**src/rtl/alu_ctrl_md.sv**
```systemverilog
// ALU control decoder with an iterative multiply/divide unit and HI/LO registers.
// Define ALU_CTRL_DIV_EN to include the div/divu datapath and DIV state.
module alu_ctrl_md #(
    parameter int unsigned DATA_W = 32,
    parameter int unsigned SIG_W  = 4
) (
    input  logic              clk,
    input  logic              rst_n,
    input  logic [1:0]        alu_op,
    input  logic [5:0]        funct,
    input  logic              start,
    input  logic [DATA_W-1:0] opa,
    input  logic [DATA_W-1:0] opb,
    output logic [SIG_W-1:0]  alu_signal,
    output logic              illegal,
    output logic              busy,
    output logic              stall,
    output logic              done,
    output logic [DATA_W-1:0] hi,
    output logic [DATA_W-1:0] lo
);

    localparam int unsigned CNT_W = $clog2(DATA_W);
    localparam int unsigned ACC_W = 2 * DATA_W;

    localparam logic [5:0] F_ADD   = 6'b100000;
    localparam logic [5:0] F_SUB   = 6'b100010;
    localparam logic [5:0] F_AND   = 6'b100100;
    localparam logic [5:0] F_OR    = 6'b100101;
    localparam logic [5:0] F_SLT   = 6'b101010;
    localparam logic [5:0] F_NOR   = 6'b100111;
    localparam logic [5:0] F_MULT  = 6'b011000;
    localparam logic [5:0] F_MULTU = 6'b011001;
    localparam logic [5:0] F_DIV   = 6'b011010;
    localparam logic [5:0] F_DIVU  = 6'b011011;
    localparam logic [5:0] F_MFHI  = 6'b010000;
    localparam logic [5:0] F_MFLO  = 6'b010010;

    typedef enum logic [1:0] {
        IDLE = 2'd0,
        MUL  = 2'd1,
        DIV  = 2'd2,
        FIN  = 2'd3
    } state_t;

    state_t             state, state_d;
    logic               busy_d, done_d;
    logic [DATA_W-1:0]  hi_d, lo_d;
    logic [ACC_W-1:0]   acc, acc_d;
    logic [DATA_W-1:0]  opd, opd_d;
    logic [CNT_W-1:0]   cnt, cnt_d;
    logic               op_div, op_div_d;
    logic               neg_q, neg_q_d;
    logic               neg_r, neg_r_d;

    logic [3:0]         sig4;
    logic               is_mul, is_div, is_mfx, is_signed;
    logic               accept;
    logic [DATA_W-1:0]  mag_a, mag_b;
    logic [DATA_W:0]    sum;
    logic [ACC_W-1:0]   prod;
`ifdef ALU_CTRL_DIV_EN
    logic [DATA_W:0]    shifted;
    logic [DATA_W:0]    diff;
`endif

    // Instruction decode: alu_signal/illegal and mult/div classification
    always_comb begin
        sig4      = 4'b1111;
        illegal   = 1'b0;
        is_mul    = 1'b0;
        is_div    = 1'b0;
        is_mfx    = 1'b0;
        is_signed = 1'b0;
        case (alu_op)
            2'b00: sig4 = 4'b0010;
            2'b01: sig4 = 4'b0110;
            2'b10: begin
                case (funct)
                    F_ADD:   sig4 = 4'b0010;
                    F_SUB:   sig4 = 4'b0110;
                    F_AND:   sig4 = 4'b0000;
                    F_OR:    sig4 = 4'b0001;
                    F_SLT:   sig4 = 4'b0111;
                    F_NOR:   sig4 = 4'b1100;
                    F_MULT:  begin is_mul = 1'b1; is_signed = 1'b1; end
                    F_MULTU: is_mul = 1'b1;
`ifdef ALU_CTRL_DIV_EN
                    F_DIV:   begin is_div = 1'b1; is_signed = 1'b1; end
                    F_DIVU:  is_div = 1'b1;
`else
                    F_DIV:   illegal = 1'b1;
                    F_DIVU:  illegal = 1'b1;
`endif
                    F_MFHI:  is_mfx = 1'b1;
                    F_MFLO:  is_mfx = 1'b1;
                    default: illegal = 1'b1;
                endcase
            end
            default: illegal = 1'b1;
        endcase
        alu_signal = SIG_W'(sig4);
        stall      = start && (busy || (state == FIN)) && (is_mul || is_div || is_mfx);
        accept     = start && !stall && (state == IDLE) && (is_mul || is_div);
        mag_a      = (is_signed && opa[DATA_W-1]) ? -opa : opa;
        mag_b      = (is_signed && opb[DATA_W-1]) ? -opb : opb;
    end

    // Next-state and datapath update
    always_comb begin
        state_d  = state;
        busy_d   = busy;
        done_d   = 1'b0;
        hi_d     = hi;
        lo_d     = lo;
        acc_d    = acc;
        opd_d    = opd;
        cnt_d    = cnt;
        op_div_d = op_div;
        neg_q_d  = neg_q;
        neg_r_d  = neg_r;
        sum      = '0;
        prod     = '0;
`ifdef ALU_CTRL_DIV_EN
        shifted  = '0;
        diff     = '0;
`endif
        case (state)
            IDLE: begin
                if (accept) begin
                    busy_d   = 1'b1;
                    cnt_d    = '0;
                    op_div_d = is_div;
                    neg_q_d  = is_signed && (opa[DATA_W-1] ^ opb[DATA_W-1]);
                    neg_r_d  = is_signed && opa[DATA_W-1];
                    if (is_mul) begin
                        acc_d   = {{DATA_W{1'b0}}, mag_b};
                        opd_d   = mag_a;
                        state_d = MUL;
                    end
`ifdef ALU_CTRL_DIV_EN
                    else if (opb == '0) begin
                        // Divide by zero: remainder=opa, quotient=all ones, no sign fix
                        acc_d   = {opa, {DATA_W{1'b1}}};
                        neg_q_d = 1'b0;
                        neg_r_d = 1'b0;
                        state_d = FIN;
                    end else begin
                        acc_d   = {{DATA_W{1'b0}}, mag_a};
                        opd_d   = mag_b;
                        state_d = DIV;
                    end
`endif
                end
            end
            MUL: begin
                sum   = {1'b0, acc[ACC_W-1:DATA_W]} + {1'b0, (acc[0] ? opd : {DATA_W{1'b0}})};
                acc_d = {sum, acc[DATA_W-1:1]};
                cnt_d = cnt + CNT_W'(1);
                if (cnt == CNT_W'(DATA_W - 1)) state_d = FIN;
            end
`ifdef ALU_CTRL_DIV_EN
            DIV: begin
                // Restoring step: acc = {remainder, dividend/quotient}
                shifted = acc[ACC_W-1:DATA_W-1];
                diff    = shifted - {1'b0, opd};
                if (shifted >= {1'b0, opd}) begin
                    acc_d = {diff[DATA_W-1:0], acc[DATA_W-2:0], 1'b1};
                end else begin
                    acc_d = {shifted[DATA_W-1:0], acc[DATA_W-2:0], 1'b0};
                end
                cnt_d = cnt + CNT_W'(1);
                if (cnt == CNT_W'(DATA_W - 1)) state_d = FIN;
            end
`endif
            FIN: begin
                state_d = IDLE;
                busy_d  = 1'b0;
                done_d  = 1'b1;
                if (op_div) begin
                    lo_d = neg_q ? -acc[DATA_W-1:0] : acc[DATA_W-1:0];
                    hi_d = neg_r ? -acc[ACC_W-1:DATA_W] : acc[ACC_W-1:DATA_W];
                end else begin
                    prod = neg_q ? -acc : acc;
                    hi_d = prod[ACC_W-1:DATA_W];
                    lo_d = prod[DATA_W-1:0];
                end
            end
            default: state_d = IDLE;
        endcase
    end

    // State register
    always_ff @(posedge clk or negedge rst_n) begin
        if (!rst_n) state <= IDLE;
        else        state <= state_d;
    end

    // Datapath and output registers
    always_ff @(posedge clk or negedge rst_n) begin
        if (!rst_n) begin
            busy   <= 1'b0;
            done   <= 1'b0;
            hi     <= '0;
            lo     <= '0;
            acc    <= '0;
            opd    <= '0;
            cnt    <= '0;
            op_div <= 1'b0;
            neg_q  <= 1'b0;
            neg_r  <= 1'b0;
        end else begin
            busy   <= busy_d;
            done   <= done_d;
            hi     <= hi_d;
            lo     <= lo_d;
            acc    <= acc_d;
            opd    <= opd_d;
            cnt    <= cnt_d;
            op_div <= op_div_d;
            neg_q  <= neg_q_d;
            neg_r  <= neg_r_d;
        end
    end

endmodule

```
**config.mk**
```make
export PLATFORM = ihp-sg13g2
export DESIGN_NAME = alu_ctrl_md
export DESIGN_NICKNAME = d
export VERILOG_FILES = /design/src/rtl/alu_ctrl_md.sv
export SDC_FILE = /design/constraint.sdc
export NUM_CORES = 1
export LEC_CHECK = 0
export ABC_CLOCK_PERIOD_IN_PS = 3000
export BUFFER_PORTS_ARGS = -buffer_cell sg13g2_buf_2
export CAP_MARGIN = 10
export CORE_AREA = 25 25 233 236
export DETAILED_ROUTE_END_ITERATION = 8
export DIE_AREA = 0 0 258 261
export PLACE_DENSITY = 0.66
export SLEW_MARGIN = 10
export SYNTH_ARGS = -nofsm -noshare
export SYNTH_HDL_FRONTEND = slang
export SYNTH_SLANG_ARGS = --single-unit
```
**constraint.sdc**
```tcl
create_clock -name clk -period 3 [get_ports clk]
set_clock_uncertainty 0.05 [all_clocks]
set_input_delay 0.15 -clock clk [delete_from_list [all_inputs] [get_ports clk]]
set_output_delay 0.15 -clock clk [all_outputs]
set_load 0.01 [all_outputs]
```
==> impl_metrics.py, run 1 <==
metrics = {
    "critical_path": {
        "worstRegToRegCells": 14,
        "max_stage_delay_ns": 0.38,
        "crit_path_start_kind": "input pin",
        "worst_setup_path_end_kind": "register",
        "cp_top_family": "simple AND/OR/NAND/NOR gates",
        "timing.rr.start": "acc[0]",
        "path_cells": "dlygate4sd3_1 -> buf_2 -> or4_1 -> nor4_2 -> nand3b_1 -> or3_1 -> nor4_2 -> nand3_1 -> or4_1 -> or3_1 -> o21ai_1 -> nand2_1 -> dlygate4sd3_1 -> o21ai_1",
        "critPathArrivalTime_ns": 2.85,
        "r2r_slack_ns": 0.46,
        "cp_max_fo": 5,
        "worst_ep_required_time_ns": 3.19,
        "crit_path_top_delay_cell": "dlygate4sd3_1",
        "r2r_end": "acc[61]",
        "worstPathBufferInverterCount": 3,
        "critical_path_class": "input pin to register",
    },
    "timing": {
        "hold_violations": 0,
        "clock.fmax_mhz": 376,
        "setup_violations": 0,
        "maxSlewViolCount": 0,
        "post-route-min-period_ns": 2.66,
        "drv_fanout": 1,
        "final.setup.worst_slack_ns": 0.339,
        "worstMarginPinSlew_ns": 0.461,
        "fin_setup_tns_ns": 0,
        "finalCritPeriodShare": 0.887,
        "grt_setup_unrepaired": "no",
        "max_slew_margin": 0.816,
    },
    "detailed_routing": {
        "wl_per_cell_um": 24.7,
        "drc": 0,
        "ant_nets": 0,
        "wl_metal4_mm": 1.17,
        "wl_metal2_mm": 22.6,
        "first_iter_violations": 548,
        "wirelength_mm": 44.3,
        "vias": 10881,
        "drtPass1Iterations": 5,
        "vias_per_cell": 6.07,
        "metal3_length_mm": 20.5,
    },
    "clocking": {
        "numCtsBuffers": 49,
        "htreeDepth": 5,
        "postCtsSetupBuffers": 0,
        "clk_latency_ns": 0.37,
        "cts_root_buf": "buf_8",
        "clock-sinks": 170,
        "clockBufferDepth": 3,
        "cts_tree": "built",
        "cts.clk_slew.worst_paths_ns": 0.03,
        "post_cts_resized": 0,
    },
    "power_and_ir_drop": {
        "p_leak_uw": 1.28,
        "switchingPower_uw": 1400,
        "p_int_uw": 5300,
        "power_density_mw_per_mm2": 270,
        "combPwrFrac": 0.115,
        "pwr-share-clk": 0.354,
        "seq_power_share": 0.531,
        "netSwitchingFraction": 0.208,
        "ir_drop_uv": 10600,
    },
    "grt": {
        "track_usage": 0.0857,
        "antenna_found_initial": 0,
        "overflow": 0,
        "metal3_usage": 0.144,
        "grt_use_metal4": 0,
        "grt_most_used_layer": "Metal2",
        "grt_pass1_wl_mm": 69.4,
        "grt_max_degree": 17,
        "grt_pass1_vias": 10965,
        "use_metal2": 0.204,
    },
    "placement": {
        "port_buffers": 146,
        "detailed_place_hpwl_mm": 35.5,
        "post-place-ws_ns": 0.457,
        "place.gp.congestion": 0.566,
    },
    "floorplan": {
        "boundaryPins": 147,
        "start_util": 0.494,
        "tapCellCount": 0,
        "die_h_um": 261,
        "die_w_um": 258,
        "rows": 55,
        "core_mm2": 0.0431,
        "die_area_mm2": 0.0673,
    },
    "run": {
        "maxCapViolCount": 0,
    },
    "synthesis": {
        "ys_ff_latch": 170,
        "synth_top_area_cell": "dfrbpq_1",
        "synth_top_area_frac": 0.391,
        "synthesis.area_mm2": 0.0213,
        "syn_avg_cell_area_um2": 13.8,
        "yosysWarnings": 1,
        "ys_types": 32,
        "yosys_most_used_dff": "dfrbpq_1",
        "synthCells": 1541,
        "synth_fp_nets": 1616,
        "seq_area_frac_synth": 0.391,
        "synthTopCellsByArea": "dfrbpq_1, o21ai_1, nand2_1",
    },
    "min_path": {
        "hold_path_class": "input pin to register",
        "holdPathStages": 5,
        "min-delay-start": "opb[4]",
        "min_to": "acc[4]",
    },
    "layout": {
        "n_antenna_cell": 0,
        "post-route-util": 0.576,
        "nFillCells": 2407,
        "nNetsFinal": 1859,
        "drive_above_1_share": 0.120,
        "syn_to_final_growth_pct": 16.6,
    },
    "run_status": {
        "outcome": "finished with violations",
        "violations": "max-fanout violations",
    },
}
## cells by family (layout without fill, tap and decap cells)
family,after synthesis,in the layout,share of synthesized area
simple gates,614,614,0.249
mux,7,7,0.00597
compound gates,375,375,0.167
xor+xnor,181,181,0.123
flops,170,170,0.391
buf+inv,194,445,0.0633
## cell usage after synthesis (27+ instances only)
cell and n:
dfrbpq_1 170, xor2_1 89, xnor2_1 92, nand3_1 47, and2_1 33, a21oi_1 80, nor2_1 104, nor3_1 31
inv_1 55, buf_1 129, o21ai_1 242, a22oi_1 27, nand2_1 246
## worst reg2reg max path, delay by kind of cell (launching register included)
kind                      cells  stage delay (ns)
AOI/OAI and AO/OA             4             0.70
xor gates and xnor gates      2             0.24
buffers and inverters         3             0.45
DFF                           1             0.20
and+or+nand+nor               5             0.78
## power groups by stage
stage / registers (µW) / clock network (µW) / logic, µW
finish: 3560 / 2370 / 772
global route: 3590 / 2500 / 857
detailed placement: 3580 / 0 / 740
floorplan: 3490 / 0 / 516
global placement: 3580 / 0 / 729
CTS: 3560 / 2390 / 775
## worst max-delay path by stage
stage / start / to / slack [ns] / cells past startpoint
2_1_floorplan: acc[33] / acc[54] / 0.98 / 14
3_5_place_dp: acc[0] / acc[61] / 0.46 / 14
4_1_cts: opa[0] / opd[31] / 0.31 / 14
6_report: opa[0] / opd[31] / 0.34 / 14
5_1_grt: opa[0] / opd[31] / 0.08 / 14
3_3_place_gp: acc[0] / acc[61] / 0.53 / 14
## final cells by class
cell class / instances / area (µm²) / area share
clock buffer: 49 / 1500 / 0.0606
timing repair buffer: 331 / 3030 / 0.122
sequential: 170 / 8330 / 0.335
clock inverter: 10 / 54.4 / 0.00219
multi-input combinational: 1177 / 11600 / 0.468
inverter: 55 / 299 / 0.0121
## per-stage QoR
stage	power [µW]	hold slack, ns	instances	area [µm²]
final	6700	0.0319	1792	24800
after global routing	6940	0.00301	1792	24800
after CTS	6720	0.00485	1792	24800
after detailed placement	4320	0.225	1695	22600
after global placement	4310	0.222	1695	22600
after floorplan	4010	0.197	1541	21300
## routing by layer
layer,vias up,part of all wire
Metal1,5783,-
Metal2,4899,0.51
Metal3,194,0.46
Metal4,5,0.026
Metal5,-,0.00061
## registers in the layout (all words and copies together) (netlist names)
signal  flops
neg_q       1
cnt         5
lo         32
done        1
acc        64
hi         32
state       2
opd        32
busy        1
## layout by cell type (no fill, tap or decap), types with 16 or more instances in the layout
| master | instances |
|---|---|
| nand2b_1 | 25 |
| nand2_1 | 246 |
| nand3_1 | 47 |
| and2_1 | 33 |
| buf_2 | 154 |
| o21ai_1 | 242 |
| nor3_1 | 31 |
| nor4_1 | 17 |
| nor2_1 | 104 |
| buf_16 | 16 |
| dlygate4sd3_1 | 38 |
| inv_1 | 65 |
| a22oi_1 | 27 |
| buf_1 | 139 |
| dfrbpq_1 | 170 |
| xor2_1 | 89 |
| buf_8 | 33 |
| or2_1 | 22 |
| xnor2_1 | 92 |
| a21o_1 | 17 |
| a21oi_1 | 80 |
## repair_timing
action                                 CTS  global route
hold buffers                            38             0
endpoints found under the hold margin   39             0
setup endpoints to repair                0             0
Power figures use the tool's default switching activity.
==> inputs of run 2 (changes only) <==
--- a/config.mk
+++ b/config.mk
@@ -8,9 +8,10 @@
 export ABC_CLOCK_PERIOD_IN_PS = 3000
 export BUFFER_PORTS_ARGS = -buffer_cell sg13g2_buf_2
 export CAP_MARGIN = 10
-export CORE_AREA = 25 25 233 236
+export CORE_AREA = 25 25 244 225
 export DETAILED_ROUTE_END_ITERATION = 8
-export DIE_AREA = 0 0 258 261
+export DIE_AREA = 0 0 269 250
+export MAX_ROUTING_LAYER = Metal4
 export PLACE_DENSITY = 0.66
 export SLEW_MARGIN = 10
 export SYNTH_ARGS = -nofsm -noshare
==> impl_metrics.py, run 2 (same netlist as run 1, synthesis figures left out) <==
metrics = {
    "clocking": {
        "clock-sinks": 170,
        "cts.clk_slew.worst_paths_ns": 0.03,
        "htreeDepth": 5,
        "clk_latency_ns": 0.38,
        "clockBufferDepth": 3,
        "cts_tree": "built",
        "cts_root_buf": "buf_8",
        "numCtsBuffers": 49,
    },
    "power_and_ir_drop": {
        "p_leak_uw": 1.27,
        "power_density_mw_per_mm2": 270,
        "ir_drop_uv": 9150,
    },
    "run_status": {
        "violations": "max-fanout violations",
        "outcome": "finished with violations",
    },
    "critical_path": {
        "worst_setup_path_end_kind": "register",
        "timing.rr.start": "acc[0]",
        "worst_ep_required_time_ns": 3.20,
        "r2r_end": "acc[61]",
        "cp_max_fo": 8,
        "worstRegToRegCells": 13,
        "critPathArrivalTime_ns": 2.81,
        "critical_path_class": "register to register",
        "r2r_slack_ns": 0.39,
        "crit_path_start_kind": "register",
    },
    "detailed_routing": {
        "wl_metal4_mm": 1.20,
        "drtPass1Iterations": 5,
        "wl_metal2_mm": 22.7,
        "ant_nets": 0,
        "vias": 10883,
        "first_iter_violations": 528,
        "wirelength_mm": 45.5,
        "drc": 0,
        "vias_per_cell": 6.09,
        "metal3_length_mm": 21.6,
        "wl_per_cell_um": 25.5,
    },
    "floorplan": {
        "tapCellCount": 0,
        "die_area_mm2": 0.0673,
        "die_w_um": 269,
        "die_h_um": 250,
        "core_mm2": 0.0429,
        "rows": 52,
        "start_util": 0.496,
        "boundaryPins": 147,
    },
    "timing": {
        "maxSlewViolCount": 0,
        "hold_violations": 0,
        "setup_violations": 0,
        "max_slew_margin": 0.753,
        "fin_setup_tns_ns": 0,
        "finalCritPeriodShare": 0.871,
        "worstMarginPinSlew_ns": 0.619,
        "post-route-min-period_ns": 2.61,
        "grt_setup_unrepaired": "no",
        "clock.fmax_mhz": 383,
        "drv_fanout": 1,
    },
    "grt": {
        "grt_pass1_wl_mm": 70.3,
        "overflow": 0,
        "grt_max_degree": 17,
        "track_usage": 0.121,
        "grt_pass1_vias": 10979,
        "antenna_found_initial": 0,
    },
    "min_path": {
        "min-delay-start": "opb[7]",
        "holdPathStages": 5,
        "hold_path_class": "input pin to register",
        "min_to": "acc[7]",
    },
    "placement": {
        "dpl_cell_area_mm2": 0.0226,
        "place.gp.congestion": 0.691,
        "placedCellCount": 1689,
        "detailed_place_hpwl_mm": 36.2,
        "port_buffers": 146,
    },
    "run": {
        "maxCapViolCount": 0,
    },
    "layout": {
        "syn_to_final_growth_pct": 16.3,
        "n_antenna_cell": 0,
        "nFillCells": 2392,
        "nNetsFinal": 1853,
        "regMostFlops": "acc",
        "post-route-util": 0.577,
        "final_cell_mix": "nand2_1, o21ai_1, dfrbpq_1",
        "final_common_cell": "nand2_1",
        "finish.instance_area_mm2": 0.0248,
        "largest_register_ffs": 64,
        "drive_above_1_share": 0.116,
        "stdcell_count": 1786,
    },
}
[run 2: report_power, final]
group | internal (µW) | switching (µW) | total, µW
Clock | 1590 | 767 | 2360
Sequential | 3360 | 203 | 3560
Combinational | 340 | 417 | 758
Total | 5290 | 1390 | 6680
[run 2: repair_timing]
item | CTS | global route
hold endpoints to repair | 41 | 0
setup buffers | 0 | 0
resized for setup | 0 | 0
hold buffers | 38 | 0
endpoints found under the setup margin | 0 | 0
[run 2: through the flow]
stage               setup slack, ns  total power (µW)  hold WS (ns)
detailed placement            0.447              4310         0.226
global route                  0.191              6910        0.0272
finish                        0.388              6680        0.0368
CTS                           0.422              6700        0.0107
floorplan                     0.980              4010         0.197
global placement              0.509              4300         0.222
[run 2: how the worst max path moves through the flow]
stage	start	endpoint	slack (ns)	depth (start not counted)
floorplan	acc[33]	acc[54]	0.98	14
global placement	acc[0]	acc[54]	0.51	14
detailed placement	acc[0]	acc[61]	0.45	13
CTS	acc[0]	acc[61]	0.42	13
global route	acc[0]	acc[54]	0.19	14
finish	acc[0]	acc[61]	0.39	13
[run 2: area by class of cell]
cell class              instances  area [µm²]  share of cell area
repair buffers                325        2970               0.120
clock inverters                10        54.4             0.00220
clock buffers                  49        1500              0.0607
flip-flops and latches        170        8330               0.336
inverters                      55         299              0.0121
multi-input cells            1177       11600               0.469
[run 2: worst max-delay path, stage by stage, from the launching register on]
cell      delay (ns)
dfrbpq_1        0.28
buf_1           0.19
buf_1           0.20
nand2_1         0.11
or2_1           0.13
a221oi_1        0.21
and2_1          0.14
nand4_1         0.18
a221oi_1        0.26
a22oi_1         0.27
nand2b_1        0.17
a21o_1          0.14
xnor2_1         0.10
o21ai_1         0.08
[run 2: routing by layer]
metal   GRT usage  up-vias  share of wire
Metal5          -        -              0
Metal1          -     5783              -
Metal2      0.203     4908           0.50
Metal4    0.00129        0          0.026
Metal3      0.151      192           0.47
==> inputs of run 3 (changes only) <==
--- a/config.mk
+++ b/config.mk
@@ -8,11 +8,11 @@
 export ABC_CLOCK_PERIOD_IN_PS = 3000
 export BUFFER_PORTS_ARGS = -buffer_cell sg13g2_buf_2
 export CAP_MARGIN = 10
-export CORE_AREA = 25 25 244 225
+export CORE_AREA = 18 18 210 194
 export DETAILED_ROUTE_END_ITERATION = 8
-export DIE_AREA = 0 0 269 250
+export DIE_AREA = 0 0 228 212
 export MAX_ROUTING_LAYER = Metal4
-export PLACE_DENSITY = 0.66
+export PLACE_DENSITY = 0.84
 export SLEW_MARGIN = 10
 export SYNTH_ARGS = -nofsm -noshare
 export SYNTH_HDL_FRONTEND = slang
==> constraint.sdc (replaced) <==
create_clock -name clk -period 3 [get_ports clk]
set_clock_uncertainty 0.05 [all_clocks]
set_input_delay 0.15 -clock clk [delete_from_list [all_inputs] [get_ports clk]]
set_output_delay 0.15 -clock clk [all_outputs]
set_load 0.05 [all_outputs]
==> impl_metrics.py, run 3 (same netlist as run 1, synthesis figures left out) <==
metrics = {
    "layout": {
        "stdcell_count": 1790,
        "final_cell_mix": "nand2_1, o21ai_1, dfrbpq_1",
        "nNetsFinal": 1857,
        "largest_register_ffs": 64,
        "nFillCells": 1558,
        "regMostFlops": "acc",
        "register_area_mm2": 0.00833,
        "final_common_cell": "nand2_1",
        "multiInputGateArea_mm2": 0.0116,
        "syn_to_final_growth_pct": 16.5,
        "drive_above_1_share": 0.116,
        "n_antenna_cell": 0,
    },
    "detailed_routing": {
        "first_iter_violations": 707,
        "wl_per_cell_um": 25.0,
        "vias": 11337,
        "vias_per_cell": 6.33,
        "drc": 0,
        "ant_nets": 0,
        "wirelength_mm": 44.8,
        "drtPass1Iterations": 5,
    },
    "clocking": {
        "clockBufferDepth": 3,
        "cts_root_buf": "buf_8",
        "postCtsSetupBuffers": 0,
        "htreeDepth": 5,
        "post_cts_resized": 0,
        "clock-sinks": 170,
        "numCtsBuffers": 49,
        "cts_tree": "built",
        "clk_latency_ns": 0.38,
        "cts.clk_slew.worst_paths_ns": 0.03,
    },
    "run": {
        "maxCapViolCount": 0,
    },
    "floorplan": {
        "tapCellCount": 0,
        "start_util": 0.639,
        "die_area_mm2": 0.0483,
        "die_w_um": 228,
        "boundaryPins": 147,
        "rows": 46,
        "core_mm2": 0.0333,
        "die_h_um": 212,
    },
    "timing": {
        "grt_setup_unrepaired": "no",
        "drv_fanout": 1,
        "clock.fmax_mhz": 369,
        "post-route-min-period_ns": 2.71,
        "worstMarginPinSlew_ns": 0.501,
        "finalCritPeriodShare": 0.903,
        "hold_violations": 0,
        "setup_violations": 0,
        "maxSlewViolCount": 0,
        "max_slew_margin": 0.800,
        "fin_setup_tns_ns": 0,
    },
    "grt": {
        "grt_pass1_wl_mm": 70.0,
        "grt_max_degree": 17,
        "track_usage": 0.167,
        "grt_pass1_vias": 10904,
        "antenna_found_initial": 0,
        "overflow": 0,
    },
    "power_and_ir_drop": {
        "ir_drop_uv": 7830,
        "power_density_mw_per_mm2": 274,
        "p_leak_uw": 0.685,
    },
    "critical_path": {
        "critPathArrivalTime_ns": 2.91,
        "worst_setup_path_end_kind": "register",
        "cp_max_fo": 8,
        "worst_ep_required_time_ns": 3.20,
        "r2r_slack_ns": 0.29,
        "critical_path_class": "register to register",
        "crit_path_start_kind": "register",
    },
    "run_status": {
        "violations": "max-fanout violations",
        "outcome": "finished with violations",
    },
    "placement": {
        "place.gp.congestion": 0.660,
        "port_buffers": 146,
        "detailed_place_hpwl_mm": 34.2,
        "placedCellCount": 1692,
    },
    "min_path": {
        "hold_path_class": "input pin to register",
    },
}
==> run 3: critical path, stage by stage, from the launching register on <==
cell      delay, ns
dfrbpq_1       0.31
buf_2          0.18
buf_1          0.16
buf_1          0.19
nand2_1        0.12
xnor2_1        0.15
nor2_1         0.15
and2_1         0.14
and4_1         0.17
o21ai_1        0.13
o21ai_1        0.29
a22oi_1        0.14
nor4_1         0.20
xor2_1         0.15
o21ai_1        0.06
==> run 3: metal layers <==
| metal | global-route usage | vias to the layer above | wire [µm] |
|---|---|---|---|
| Metal4 | 0.00172 | 0 | 1960 |
| Metal1 | - | 5782 | - |
| Metal5 | - | - | 0 |
| Metal2 | 0.297 | 5189 | 22800 |
| Metal3 | 0.194 | 366 | 20000 |
==> run 3: power by group <==
part / internal (µW) / switching [µW]
Combinational: 345 / 535
Clock: 1590 / 770
Sequential: 3360 / 204
Total: 5300 / 1510
==> run 3: cell type report <==
cell class              count  share of cell area
clock inverters            10             0.00219
flip-flops and latches    170               0.336
clock buffers              49              0.0606
multi-input cells        1177               0.468
inverters                  55              0.0121
repair buffers            329               0.121
==> run 3: worst paths after layout <==
path / from / to / cells after the start
min: opb[3] / acc[3] / 5
max in group asynchronous: rst_n / hi[10] / 5
max reg2reg: acc[0] / acc[54] / 14
min in group asynchronous: rst_n / hi[28] / 2
min reg2reg: lo[22] / lo[22] / 2
max: acc[0] / acc[54] / 14
==> run 3: metrics by stage <==
step	hold slack [ns]	setup WS, ns	total power [µW]	util	cell area (µm²)
floorplan	0.197	0.980	4120	-	21300
global placement	0.220	0.520	4390	0.679	22600
finish	0.0365	0.291	6810	0.745	24800
global route	0.00260	0.0824	7030	0.745	24800
CTS	0.00236	0.329	6810	0.744	24800
detailed placement	0.225	0.390	4420	0.679	22600
==> run 3: repair_timing <==
action,CTS,global route
hold endpoints to repair,37,2
hold buffers,37,2
setup endpoints to repair,0,0
